==> config.mk <==
export PLATFORM = asap7
export DESIGN_NAME = uart_tx
export DESIGN_NICKNAME = d
export VERILOG_FILES = /design/src/rtl/uart_tx_pkg.sv /design/src/rtl/uart_tx.sv
export SDC_FILE = /design/constraint.sdc
export NUM_CORES = 1
export LEC_CHECK = 0
export BUFFER_PORTS_ARGS = -buffer_cell BUFx2_ASAP7_75t_R
export CELL_PAD_IN_SITES_DETAIL_PLACEMENT = 1
export CELL_PAD_IN_SITES_GLOBAL_PLACEMENT = 1
export CORE_MARGIN = 1.5
export CORE_UTILIZATION = 41
export CORNER = BC
export DETAILED_ROUTE_END_ITERATION = 8
export PLACE_DENSITY = 0.87
export SLEW_MARGIN = 20
export SYNTH_ARGS = -nofsm -noshare
export SYNTH_HDL_FRONTEND = slang
export SYNTH_SLANG_ARGS = --single-unit
==> constraint.sdc <==
# times in ps, capacitances in fF
create_clock -name clk -period 196 [get_ports clk]
set_clock_uncertainty 20 [all_clocks]
set_input_delay 19.6 -clock clk [delete_from_list [all_inputs] [get_ports clk]]
set_output_delay 19.6 -clock clk [all_outputs]
set_load 10 [all_outputs]
==> src/rtl/uart_tx_pkg.sv <==
// Shared UART constants and state encodings, common to the transmit and
// receive FSMs.
//   WIDTH_DATABITS      data bits per frame
//   WIDTH_DATABITS_SIZE width of a counter that indexes the data bits
//   WIDTH_UART_STATES   width of the UART FSM state register
//   IDLE_BITS           guard idle bits driven high after the last stop bit
package uart_tx_pkg;

  localparam int WIDTH_DATABITS      = 8;
  localparam int WIDTH_DATABITS_SIZE = $clog2(WIDTH_DATABITS);
  localparam int WIDTH_UART_STATES   = 3;
  localparam int IDLE_BITS           = 2;
  // Guard counter must reach IDLE_BITS, one past the last guard index.
  localparam int WIDTH_GUARD         = $clog2(IDLE_BITS + 1);

  typedef enum logic [WIDTH_UART_STATES-1:0] {
    ST_IDLE   = 3'd0,
    ST_START  = 3'd1,
    ST_DATA   = 3'd2,
    ST_PARITY = 3'd3,
    ST_STOP   = 3'd4,
    ST_GUARD  = 3'd5
  } uart_state_e;

  // Even parity: XOR of all data bits.
  function automatic logic even_parity(input logic [WIDTH_DATABITS-1:0] d);
    return ^d;
  endfunction

endpackage

==> src/rtl/uart_tx.sv <==
// UART transmitter. Accepts one byte over valid/ready and serialises it MSB
// first: START, data bits, optional even PARITY, one or two STOP bits, then
// IDLE_BITS guard bits at idle level. Bit timing comes from the external
// one-cycle strobe 'tick'; every tick starts the next bit.
// Ports:
//   clk        system clock, posedge
//   rst        synchronous reset, active-high
//   tick       bit-period strobe
//   paritybit  1 = append even parity bit
//   stopbit    0 = one stop bit, 1 = two stop bits
//   in         byte to send
//   valid_in   byte on 'in' is valid
//   ready_in   block can accept a byte (IDLE only)
//   tx         registered serial line, idle high
//   busy       frame in progress
//   done       one-cycle pulse when frame and guard bits are complete
module uart_tx
  import uart_tx_pkg::*;
(
  input  logic                      clk,
  input  logic                      rst,
  input  logic                      tick,
  input  logic                      paritybit,
  input  logic                      stopbit,
  input  logic [WIDTH_DATABITS-1:0] in,
  input  logic                      valid_in,
  output logic                      ready_in,
  output logic                      tx,
  output logic                      busy,
  output logic                      done
);

  uart_state_e                    state_q, state_d;
  logic [WIDTH_DATABITS-1:0]      shift_q, shift_d;
  logic [WIDTH_DATABITS_SIZE-1:0] bit_cnt_q, bit_cnt_d;
  logic [WIDTH_GUARD-1:0]         guard_cnt_q, guard_cnt_d;
  logic                           stop_cnt_q, stop_cnt_d;
  logic                           par_en_q, par_en_d;
  logic                           par_val_q, par_val_d;
  logic                           stop2_q, stop2_d;
  logic                           tx_q, tx_d;
  logic                           done_q, done_d;

  assign ready_in = (state_q == ST_IDLE);
  assign busy     = (state_q != ST_IDLE);
  assign tx       = tx_q;
  assign done     = done_q;

  // NOTE: every variable gets a default before the case so no path leaves
  // one unassigned; an unassigned path in always_comb would infer a latch.
  always_comb begin
    state_d     = state_q;
    shift_d     = shift_q;
    bit_cnt_d   = bit_cnt_q;
    guard_cnt_d = guard_cnt_q;
    stop_cnt_d  = stop_cnt_q;
    par_en_d    = par_en_q;
    par_val_d   = par_val_q;
    stop2_d     = stop2_q;
    tx_d        = tx_q;
    done_d      = 1'b0;

    unique case (state_q)
      ST_IDLE: begin
        tx_d = 1'b1;
        // Acceptance ignores tick: the start bit waits for the next strobe.
        if (valid_in) begin
          shift_d     = in;
          par_en_d    = paritybit;
          par_val_d   = even_parity(in);
          stop2_d     = stopbit;
          bit_cnt_d   = '0;
          guard_cnt_d = '0;
          stop_cnt_d  = 1'b0;
          state_d     = ST_START;
        end
      end
      ST_START: if (tick) begin
        tx_d    = 1'b0;
        state_d = ST_DATA;
      end
      ST_DATA: if (tick) begin
        tx_d      = shift_q[WIDTH_DATABITS-1];
        shift_d   = {shift_q[WIDTH_DATABITS-2:0], 1'b0};
        bit_cnt_d = bit_cnt_q + 1'b1;
        // The tick that drives the last data bit picks the next field.
        if (bit_cnt_q == WIDTH_DATABITS_SIZE'(WIDTH_DATABITS - 1)) begin
          state_d = par_en_q ? ST_PARITY : ST_STOP;
        end
      end
      ST_PARITY: if (tick) begin
        tx_d    = par_val_q;
        state_d = ST_STOP;
      end
      ST_STOP: if (tick) begin
        tx_d = 1'b1;
        if (stop2_q && !stop_cnt_q) begin
          stop_cnt_d = 1'b1;
        end else begin
          state_d = ST_GUARD;
        end
      end
      ST_GUARD: if (tick) begin
        tx_d = 1'b1;
        // First tick here ends the stop bit; IDLE_BITS more ticks span the
        // guard bits, and the last of them ends the frame.
        if (guard_cnt_q == WIDTH_GUARD'(IDLE_BITS)) begin
          done_d  = 1'b1;
          state_d = ST_IDLE;
        end else begin
          guard_cnt_d = guard_cnt_q + 1'b1;
        end
      end
      default: begin
        tx_d    = 1'b1;
        state_d = ST_IDLE;
      end
    endcase
  end

  // NOTE: state registers use non-blocking assignments so every flop samples
  // the pre-edge values, independent of statement order.
  always_ff @(posedge clk) begin
    if (rst) begin
      state_q     <= ST_IDLE;
      shift_q     <= '0;
      bit_cnt_q   <= '0;
      guard_cnt_q <= '0;
      stop_cnt_q  <= 1'b0;
      par_en_q    <= 1'b0;
      par_val_q   <= 1'b0;
      stop2_q     <= 1'b0;
      tx_q        <= 1'b1;
      done_q      <= 1'b0;
    end else begin
      state_q     <= state_d;
      shift_q     <= shift_d;
      bit_cnt_q   <= bit_cnt_d;
      guard_cnt_q <= guard_cnt_d;
      stop_cnt_q  <= stop_cnt_d;
      par_en_q    <= par_en_d;
      par_val_q   <= par_val_d;
      stop2_q     <= stop2_d;
      tx_q        <= tx_d;
      done_q      <= done_d;
    end
  end

endmodule

==> results of run 1 <==
-- final timing paths --
check	startpoint	end	slack, ps	depth (start not counted)
worst max-delay path	state_q[0]	state_q[0]	0.6	6
worst min-delay path	tick	done	1	4
worst max register to register	state_q[0]	state_q[0]	0.6	6
worst min register to register	shift_q[6]	shift_q[6]	21	1
-- worst register-to-register path, stage by stage (launching register included) --
cell      delay [ps]
DFFHQNx1          48
BUFx6f            18
AND2x4            21
AND2x2            20
AO221x2           31
OR3x1             16
OA21x2            16
-- layout make-up --
| type | count | area share (%) |
|---|---|---|
| sequential | 22 | 26.0 |
| tap | 48 | 5.66 |
| multi-input combinational | 101 | 45.5 |
| inverter | 16 | 3.24 |
| timing repair buffer | 55 | 18.2 |
| clock buffer | 4 | 1.36 |
-- cells by family after synthesis --
family	synth area share (%)
compound gates	28.7
xor+xnor	5.95
buf+inv	8.96
flops	34.0
simple gates	22.4
-- registers in the layout, summed over array words and instances, names as in the netlist --
name         count
shift_q          8
bit_cnt_q        3
state_q          3
guard_cnt_q      2
done             1
par_en_q         1
par_val_q        1
stop2_q          1
stop_cnt_q       1
tx               1
-- synth_stat cells, drive strengths merged --
master	instances
BUF	8
OR5	1
INV	16
XNOR2	6
NAND2	13
AND2	8
AO21	10
OR3	4
OAI21	2
AND3	9
AOI211	7
NOR2	7
DFFHQN	22
AOI21	3
AO221	1
AND4	5
OA21	8
XOR2	1
OA211	14
AO32	1
-- power by group --
part	internal [mW]	switching, mW
sequential	0.253	0.0330
clock	0.0332	0.0552
combinational	0.293	0.300
-- layer usage --
layer	global-route usage, %	wire length, microns	vias to the layer above
M6	0	0	0
M2	10.4	163	853
M1	-	-	615
M4	1.71	24	10
M5	1.25	8	0
M3	12.0	240	60
M7	0	0	-
-- layout by cell type, fill, tap and decap left out, drive strengths merged --
cell	instances
AO221	1
NOR2	7
AO21	10
OR3	4
AOI21	3
XNOR2	6
DFFHQN	22
OA21	8
AND3	9
NAND2	14
AOI211	7
AO32	1
AND4	5
INV	16
BUF	59
OR5	1
AND2	8
OA211	14
OAI21	2
XOR2	1
-- timing repair --
action	in CTS	in global routing
hold buffers	17	0
endpoints found under the setup margin	11	6
gates cloned	1	0
pin swaps	1	5
setup buffers	0	6
hold endpoints to repair	14	0
gates resized for setup	3	8
==> impl_metrics.yaml, run 1 <==
run_status:
  run_status: "completed"
pwr:
  powerDensity_nw_per_um2: 39100
  total_power_mw: 0.967
  peakVddDrop_mv: 5.90
  p_leak_nw: 16.1
timing:
  final-setup-viol-count: 0
  worst_pin_slew_ps: 62.9
  fmax_mhz: 5120
  fin_crit_ps: 195
  maxSlewHeadroom_pct: 80.3
  layout_setup_ws_ps: 0.571
  finalCritPeriodShare_pct: 99.7
  maxSlewViolCount: 0
  holdWs_ps: 1.07
  rsz0062_at_grt: "yes"
  finalHoldViolCount: 0
  finalSetupTns_ps: 0
floorplanning:
  die_x_microns: 9.78
  row_count: 24
  start_util_pct: 43.1
  die-area_sq_um: 95.7
  ios: 18
  coreArea_sq_um: 43.7
  die_y_microns: 9.78
clocking:
  cts_root_buf: "BUFx2"
  cts_buffers: 3
  path_clk_slew_ps: 30
  clkLatencyLatePin_ps: 36
  clock_path_buffers: 2
  cts.sinks: 22
  cts_tree: "done"
  cts_max_level: 1
global_route:
  grt_pass1_wl_microns: 678
  grt_max_degree: 14
  grt_pass1_vias: 1462
  track_usage_pct: 5.31
  grt_overflow_total: 0
setup_path:
  worst-endpoint-required_ps: 208
  crit_fanout: 8
  cp-start-kind: "flop"
  path_delay_family: "simple AND/OR/NAND/NOR gates"
  path_cells: "BUFx6f -> AND2x4 -> AND2x2 -> AO221x2 -> OR3x1 -> OA21x2"
  arrival_ps: 207
  cp_num_buf_inv: 1
  crit_type: "reg2reg"
  critPathCaptureType: "flop"
  cp_slowest_cell: "DFFHQNx1"
  slowest_delay_ps: 48
place:
  io_buffers: 17
  place_worst_setup_slack_ps: -5.29
  gp_congestion: 0.487
  hpwl_microns: 308
  dp_cells: 218
  placedInstanceArea_sq_um: 22.0
finish:
  multi_input_area_sq_um: 11.3
  final_area_sq_um: 24.7
  n_antenna_cell: 0
  fin_nets: 213
  layoutNonFillerInstCount: 246
  utilization_pct: 56.5
  area_growth_pct: 31.0
  n_fill_cell: 337
  drive_gt1_share_pct: 52.0
  regArea_sq_um: 6.42
yosys:
  yosysWarnings: 1
  synth_nets: 160
  avgSynthCellArea_sq_um: 0.129
  ys_seq_area_share_pct: 34.0
  netlist_instances: 146
  synth_top_area_cell: "DFFHQNx1"
  syn_area_sq_um: 18.9
  synth_top_area_share_pct: 34.0
  synth_cell_types: 25
  yosys_register_bits: 22
  synth_area_leaders: "DFFHQNx1 (34%), OA211x2 (8.7%), AOI211x1 (6.5%)"
drt:
  via_per_inst: 6.25
  wire_per_inst_microns: 1.78
  finalWirelength_microns: 437
  drt-pass1-iter-count: 2
  drc_errors: 0
  first_iter_violations: 28
  ant_nets: 0
  vias: 1538
hold_path:
  hold_class: "in2reg"
job:
  cap_viol_max_count: 0
Note: power is estimated with default switching activity, not from simulation.
==> run 2: changes to the inputs <==
CORE_UTILIZATION = 45   (was 41)
PLACE_DENSITY = 0.9   (was 0.87)
clock period = 204 ps   (was 196 ps; I/O delays follow)
==> run 2 against run 1 <==
Effect of this change:
- sequential power shrank 5%
- global-route usage up 0.62 points
- core utilization is 2.1 points higher
- final cell count is 4.5% lower
- final area shrank 5.3%
- first-iteration DRC count is 89% higher
- combinational power fell by 16%
- critical endpoint unchanged
- clock-buffer cell count is 1 lower
==> impl_metrics.yaml, run 2 (synthesized netlist as in run 1, its figures left out) <==
setup_path:
  worst-endpoint-required_ps: 215
  critPathCaptureType: "flop"
  cp-start-kind: "flop"
  crit_fanout: 9
  crit_type: "reg2reg"
  arrival_ps: 211
drt:
  vias: 1514
  first_iter_violations: 53
  drc_errors: 0
  finalWirelength_microns: 428
  drt-m2-wl_microns: 167
  m4_length_microns: 28
  ant_nets: 0
  via_per_inst: 6.44
  wire_per_inst_microns: 1.82
  wl_m3_microns: 219
  drt-pass1-iter-count: 3
clocking:
  path_clk_slew_ps: 31
  cts_buffers: 3
  cts_root_buf: "BUFx2"
  cts_max_level: 1
  clock_path_buffers: 2
  cts_tree: "done"
  clkLatencyLatePin_ps: 37
  cts.sinks: 22
pwr:
  powerDensity_nw_per_um2: 36300
  peakVddDrop_mv: 7.19
  p_leak_nw: 14.6
timing:
  fin_crit_ps: 199
  maxSlewViolCount: 0
  finalCritPeriodShare_pct: 97.8
  worst_pin_slew_ps: 64.1
  rsz0062_at_grt: "no"
  final-setup-viol-count: 0
  finalSetupTns_ps: 0
  fmax_mhz: 5010
  maxSlewHeadroom_pct: 80.0
  finalHoldViolCount: 0
run_status:
  run_status: "completed"
finish:
  utilization_pct: 58.6
  largest_reg_flops: 8
  final_area_sq_um: 23.4
  regMostFlops: "shift_q"
  final_common_cell: "BUFx2"
  area_growth_pct: 24.0
  fin_nets: 204
  reg.largest.list: "shift_q x8, bit_cnt_q x3, state_q x3"
  n_fill_cell: 297
  final_cell_mix: "BUFx2 (37), DFFHQNx1 (22), INVx1 (14), OA211x2 (14), NAND2x1 (13)"
  drive_gt1_share_pct: 49.2
  n_antenna_cell: 0
job:
  cap_viol_max_count: 0
floorplanning:
  ios: 18
  die_y_microns: 9.47
  coreArea_sq_um: 39.9
  die-area_sq_um: 89.8
  die_x_microns: 9.47
  start_util_pct: 47.3
  row_count: 23
global_route:
  grt_pass1_vias: 1505
  grt_pass1_wl_microns: 684
  grt_max_degree: 16
  track_usage_pct: 5.93
  grt_overflow_total: 0
place:
  io_buffers: 17
  gp_congestion: 0.492
  placedInstanceArea_sq_um: 21.7
  hpwl_microns: 299
hold_path:
  hold_class: "in2reg"
[run 2: cell count changes in the layout (fill, tap and decap cells not counted), sizes merged]
cell  previous run  this run
BUF             59        49
INV             16        17
[run 2: area by class of cell]
type | instances | area (sq um) | share of cell area (%)
multi-input cells | 101 | 11.0 | 46.9
flip-flops and latches | 22 | 6.42 | 27.4
repair buffers | 46 | 3.59 | 15.3
well taps | 46 | 1.34 | 5.73
inverters | 16 | 0.787 | 3.36
clock buffers | 3 | 0.219 | 0.935
clock inverters | 1 | 0.0729 | 0.312
[run 2: repair_timing]
item,4_1_cts,5_1_grt
hold endpoints to repair,14,0
hold buffers,17,0
resized for setup,0,2
setup buffers,0,0
endpoints found under the setup margin,0,8
[run 2: worst max-delay path: stages, from the launching register on]
cell and delay [ps]:
DFFHQNx1 42, BUFx3 21, AND2x2 28, AND2x2 20, AO221x2 29, NOR2x1 13
OA21x2 18
[run 2: path summary, 6_finish.rpt]
check / startpoint / endpoint / slack, ps / cells past startpoint
setup / recovery: state_q[2] / state_q[0] / 5 / 6
hold / removal: rst / bit_cnt_q[2] / 2 / 4
hold reg to reg: guard_cnt_q[0] / done / 21 / 1
setup reg to reg: state_q[2] / state_q[0] / 5 / 6
[run 2: report_power, final]
part           leakage [nW]  switching, mW  internal [mW]  total [mW]
registers              3.55         0.0279          0.243       0.271
clock network         0.179         0.0553         0.0230      0.0784
logic                  10.9          0.270          0.231       0.501
total                  14.6          0.354          0.496       0.850
[run 2: layer usage]
metal  share of wire (%)  GRT usage, %  vias to the layer above
M1                     -             -                      597
M2                    39          12.0                      838
M3                    51          13.1                       66
M4                   6.5          1.75                       13
M5                   3.0          1.71                        0
M6                     0             0                        0
M7                     0             0                        -
[run 2: metrics by stage]
stage                     power [mW]  setup WS [ps]  hold slack [ps]  cells
final                          0.850           4.55             1.99    235
after global routing           0.876          0.413            0.691    235
after CTS                      0.840         0.0807             1.81    234
after detailed placement       0.758           3.25             19.3    213
after global placement         0.746           7.20             19.2    213
after floorplan                0.696          -22.8            0.529    146
==> run 3: changes to the inputs <==
MAX_ROUTING_LAYER = M5   (was unset)
PLACE_DENSITY = 0.78   (was 0.9)
==> run 3 against run 2 <==
Effect of this change:
- clock-buffer cell count stayed put
- combinational power hardly changed
- via count is 3.0% lower
- register-to-register slack hardly changed
- power hardly changed
- critical endpoint is now shift_q[1]
- largest cell class unchanged
==> impl_metrics.yaml, run 3 (synthesized netlist as in run 1, its figures left out) <==
pwr:
  peakVddDrop_mv: 9.06
  p_int_mw: 0.502
  powerDensity_nw_per_um2: 36300
  combPwrFrac_pct: 59.1
  p_leak_nw: 14.8
  switching_share_pct: 41.0
  pwr-share-seq_pct: 31.9
  p_switching_mw: 0.348
  pwr-share-clk_pct: 9.0
floorplanning:
  row_count: 23
  die_x_microns: 9.47
  ios: 18
  start_util_pct: 47.3
  die-area_sq_um: 89.8
  die_y_microns: 9.47
  coreArea_sq_um: 39.9
clocking:
  cts.sinks: 22
  cts_tree: "done"
  path_clk_slew_ps: 28
  cts_setup_buffers: 0
  clock_path_buffers: 2
  cts_max_level: 1
  clkLatencyLatePin_ps: 36
  cts_root_buf: "BUFx2"
  cts_buffers: 3
run_status:
  run_status: "completed"
global_route:
  grt_pass1_wl_microns: 668
  grt.m2_usage_pct: 12.1
  top_usage_layer: "M3"
  grt_pass1_vias: 1451
  track_usage_pct: 7.50
  grt_overflow_total: 0
  use_m4_pct: 1.24
  use_m3_pct: 12.3
  grt_max_degree: 16
finish:
  n_fill_cell: 310
  regMostFlops: "shift_q"
  fin_nets: 203
  area_growth_pct: 24.3
  largest_reg_flops: 8
  reg.largest.list: "shift_q x8, bit_cnt_q x3, state_q x3"
  multi_input_area_sq_um: 11.0
  n_antenna_cell: 0
  layoutNonFillerInstCount: 234
  final_common_cell: "BUFx2"
  drive_gt1_share_pct: 48.9
  final_cell_mix: "BUFx2 (36), DFFHQNx1 (22), INVx1 (14), OA211x2 (14), NAND2x1 (13)"
  regArea_sq_um: 6.42
  utilization_pct: 58.8
job:
  cap_viol_max_count: 0
timing:
  rsz0062_at_grt: "no"
  finalSetupTns_ps: 0
  finalCritPeriodShare_pct: 97.1
  maxSlewHeadroom_pct: 80.4
  fmax_mhz: 5050
  fin_crit_ps: 198
  worst_pin_slew_ps: 62.9
  finalHoldViolCount: 0
  maxSlewViolCount: 0
  final-setup-viol-count: 0
  holdWs_ps: 2.75
setup_path:
  crit_fanout: 11
  rr_startpoint: "state_q[1]"
  rrSetupSlack_ps: 6
  critPathCaptureType: "flop"
  timing.rr.end: "shift_q[1]"
  crit_type: "reg2reg"
  rr_worst_depth: 6
  worst-endpoint-required_ps: 209
  arrival_ps: 203
  cp-start-kind: "flop"
hold_path:
  min_to: "done"
  hold_class: "in2reg"
  hold_depth: 4
  hold_start: "tick"
place:
  dp_cells: 212
  hpwl_microns: 297
  io_buffers: 17
  gp_congestion: 0.554
drt:
  drc_errors: 0
  drt-pass1-iter-count: 2
  ant_nets: 0
  vias: 1468
  finalWirelength_microns: 402
  wire_per_inst_microns: 1.72
  via_per_inst: 6.27
  first_iter_violations: 19
-- run 3: metal layers --
| metal | up-vias | routed length (microns) |
|---|---|---|
| M7 | - | 0 |
| M6 | 0 | 0 |
| M5 | 0 | 13 |
| M4 | 14 | 25 |
| M3 | 58 | 206 |
| M2 | 801 | 156 |
| M1 | 595 | - |
-- run 3: area by class of cell --
type | count | share of cell area (%)
multi-input combinational | 101 | 46.8
sequential | 22 | 27.4
timing repair buffer | 45 | 15.5
tap | 46 | 5.72
inverter | 16 | 3.36
clock buffer | 3 | 0.933
clock inverter | 1 | 0.311
-- run 3: power groups by stage --
stage	registers (mW)	clock network (mW)	logic [mW]
after global placement	0.277	0	0.477
after CTS	0.271	0.0782	0.494
after detailed placement	0.278	0	0.484
final	0.271	0.0764	0.503
after floorplan	0.275	0	0.421
after global routing	0.274	0.0819	0.523
-- run 3: worst max path at each step --
stage	slack [ps]	startpoint	to
finish	6	state_q[1]	shift_q[1]
global route	0.5	state_q[0]	state_q[1]
CTS	0.02	state_q[2]	ready_in
global placement	6	state_q[2]	state_q[0]
detailed placement	3	state_q[2]	state_q[2]
floorplan	-23	state_q[2]	state_q[0]
-- run 3: metrics by stage --
stage | worst slack (ps) | power [mW] | area, sq um
global placement | 6.16 | 0.754 | 21.7
global route | 0.478 | 0.879 | 23.4
detailed placement | 2.66 | 0.762 | 21.7
CTS | 0.0160 | 0.843 | 23.3
finish | 5.90 | 0.850 | 23.4
floorplan | -22.8 | 0.696 | 18.9
-- run 3: what timing repair did --
| item | in CTS | in global routing |
|---|---|---|
| hold buffers | 17 | 0 |
| endpoints found under the setup margin | 0 | 8 |
| endpoints found under the hold margin | 14 | 0 |
| gates resized for setup | 0 | 3 |
-- run 3: critical path, cell delays in order, from the launching register on --
cell and delay, ps:
DFFHQNx1 44, BUFx6f 19, AND2x2 17, AO21x1 20
AND2x4 20, OA211x2 31, AOI211x1 11
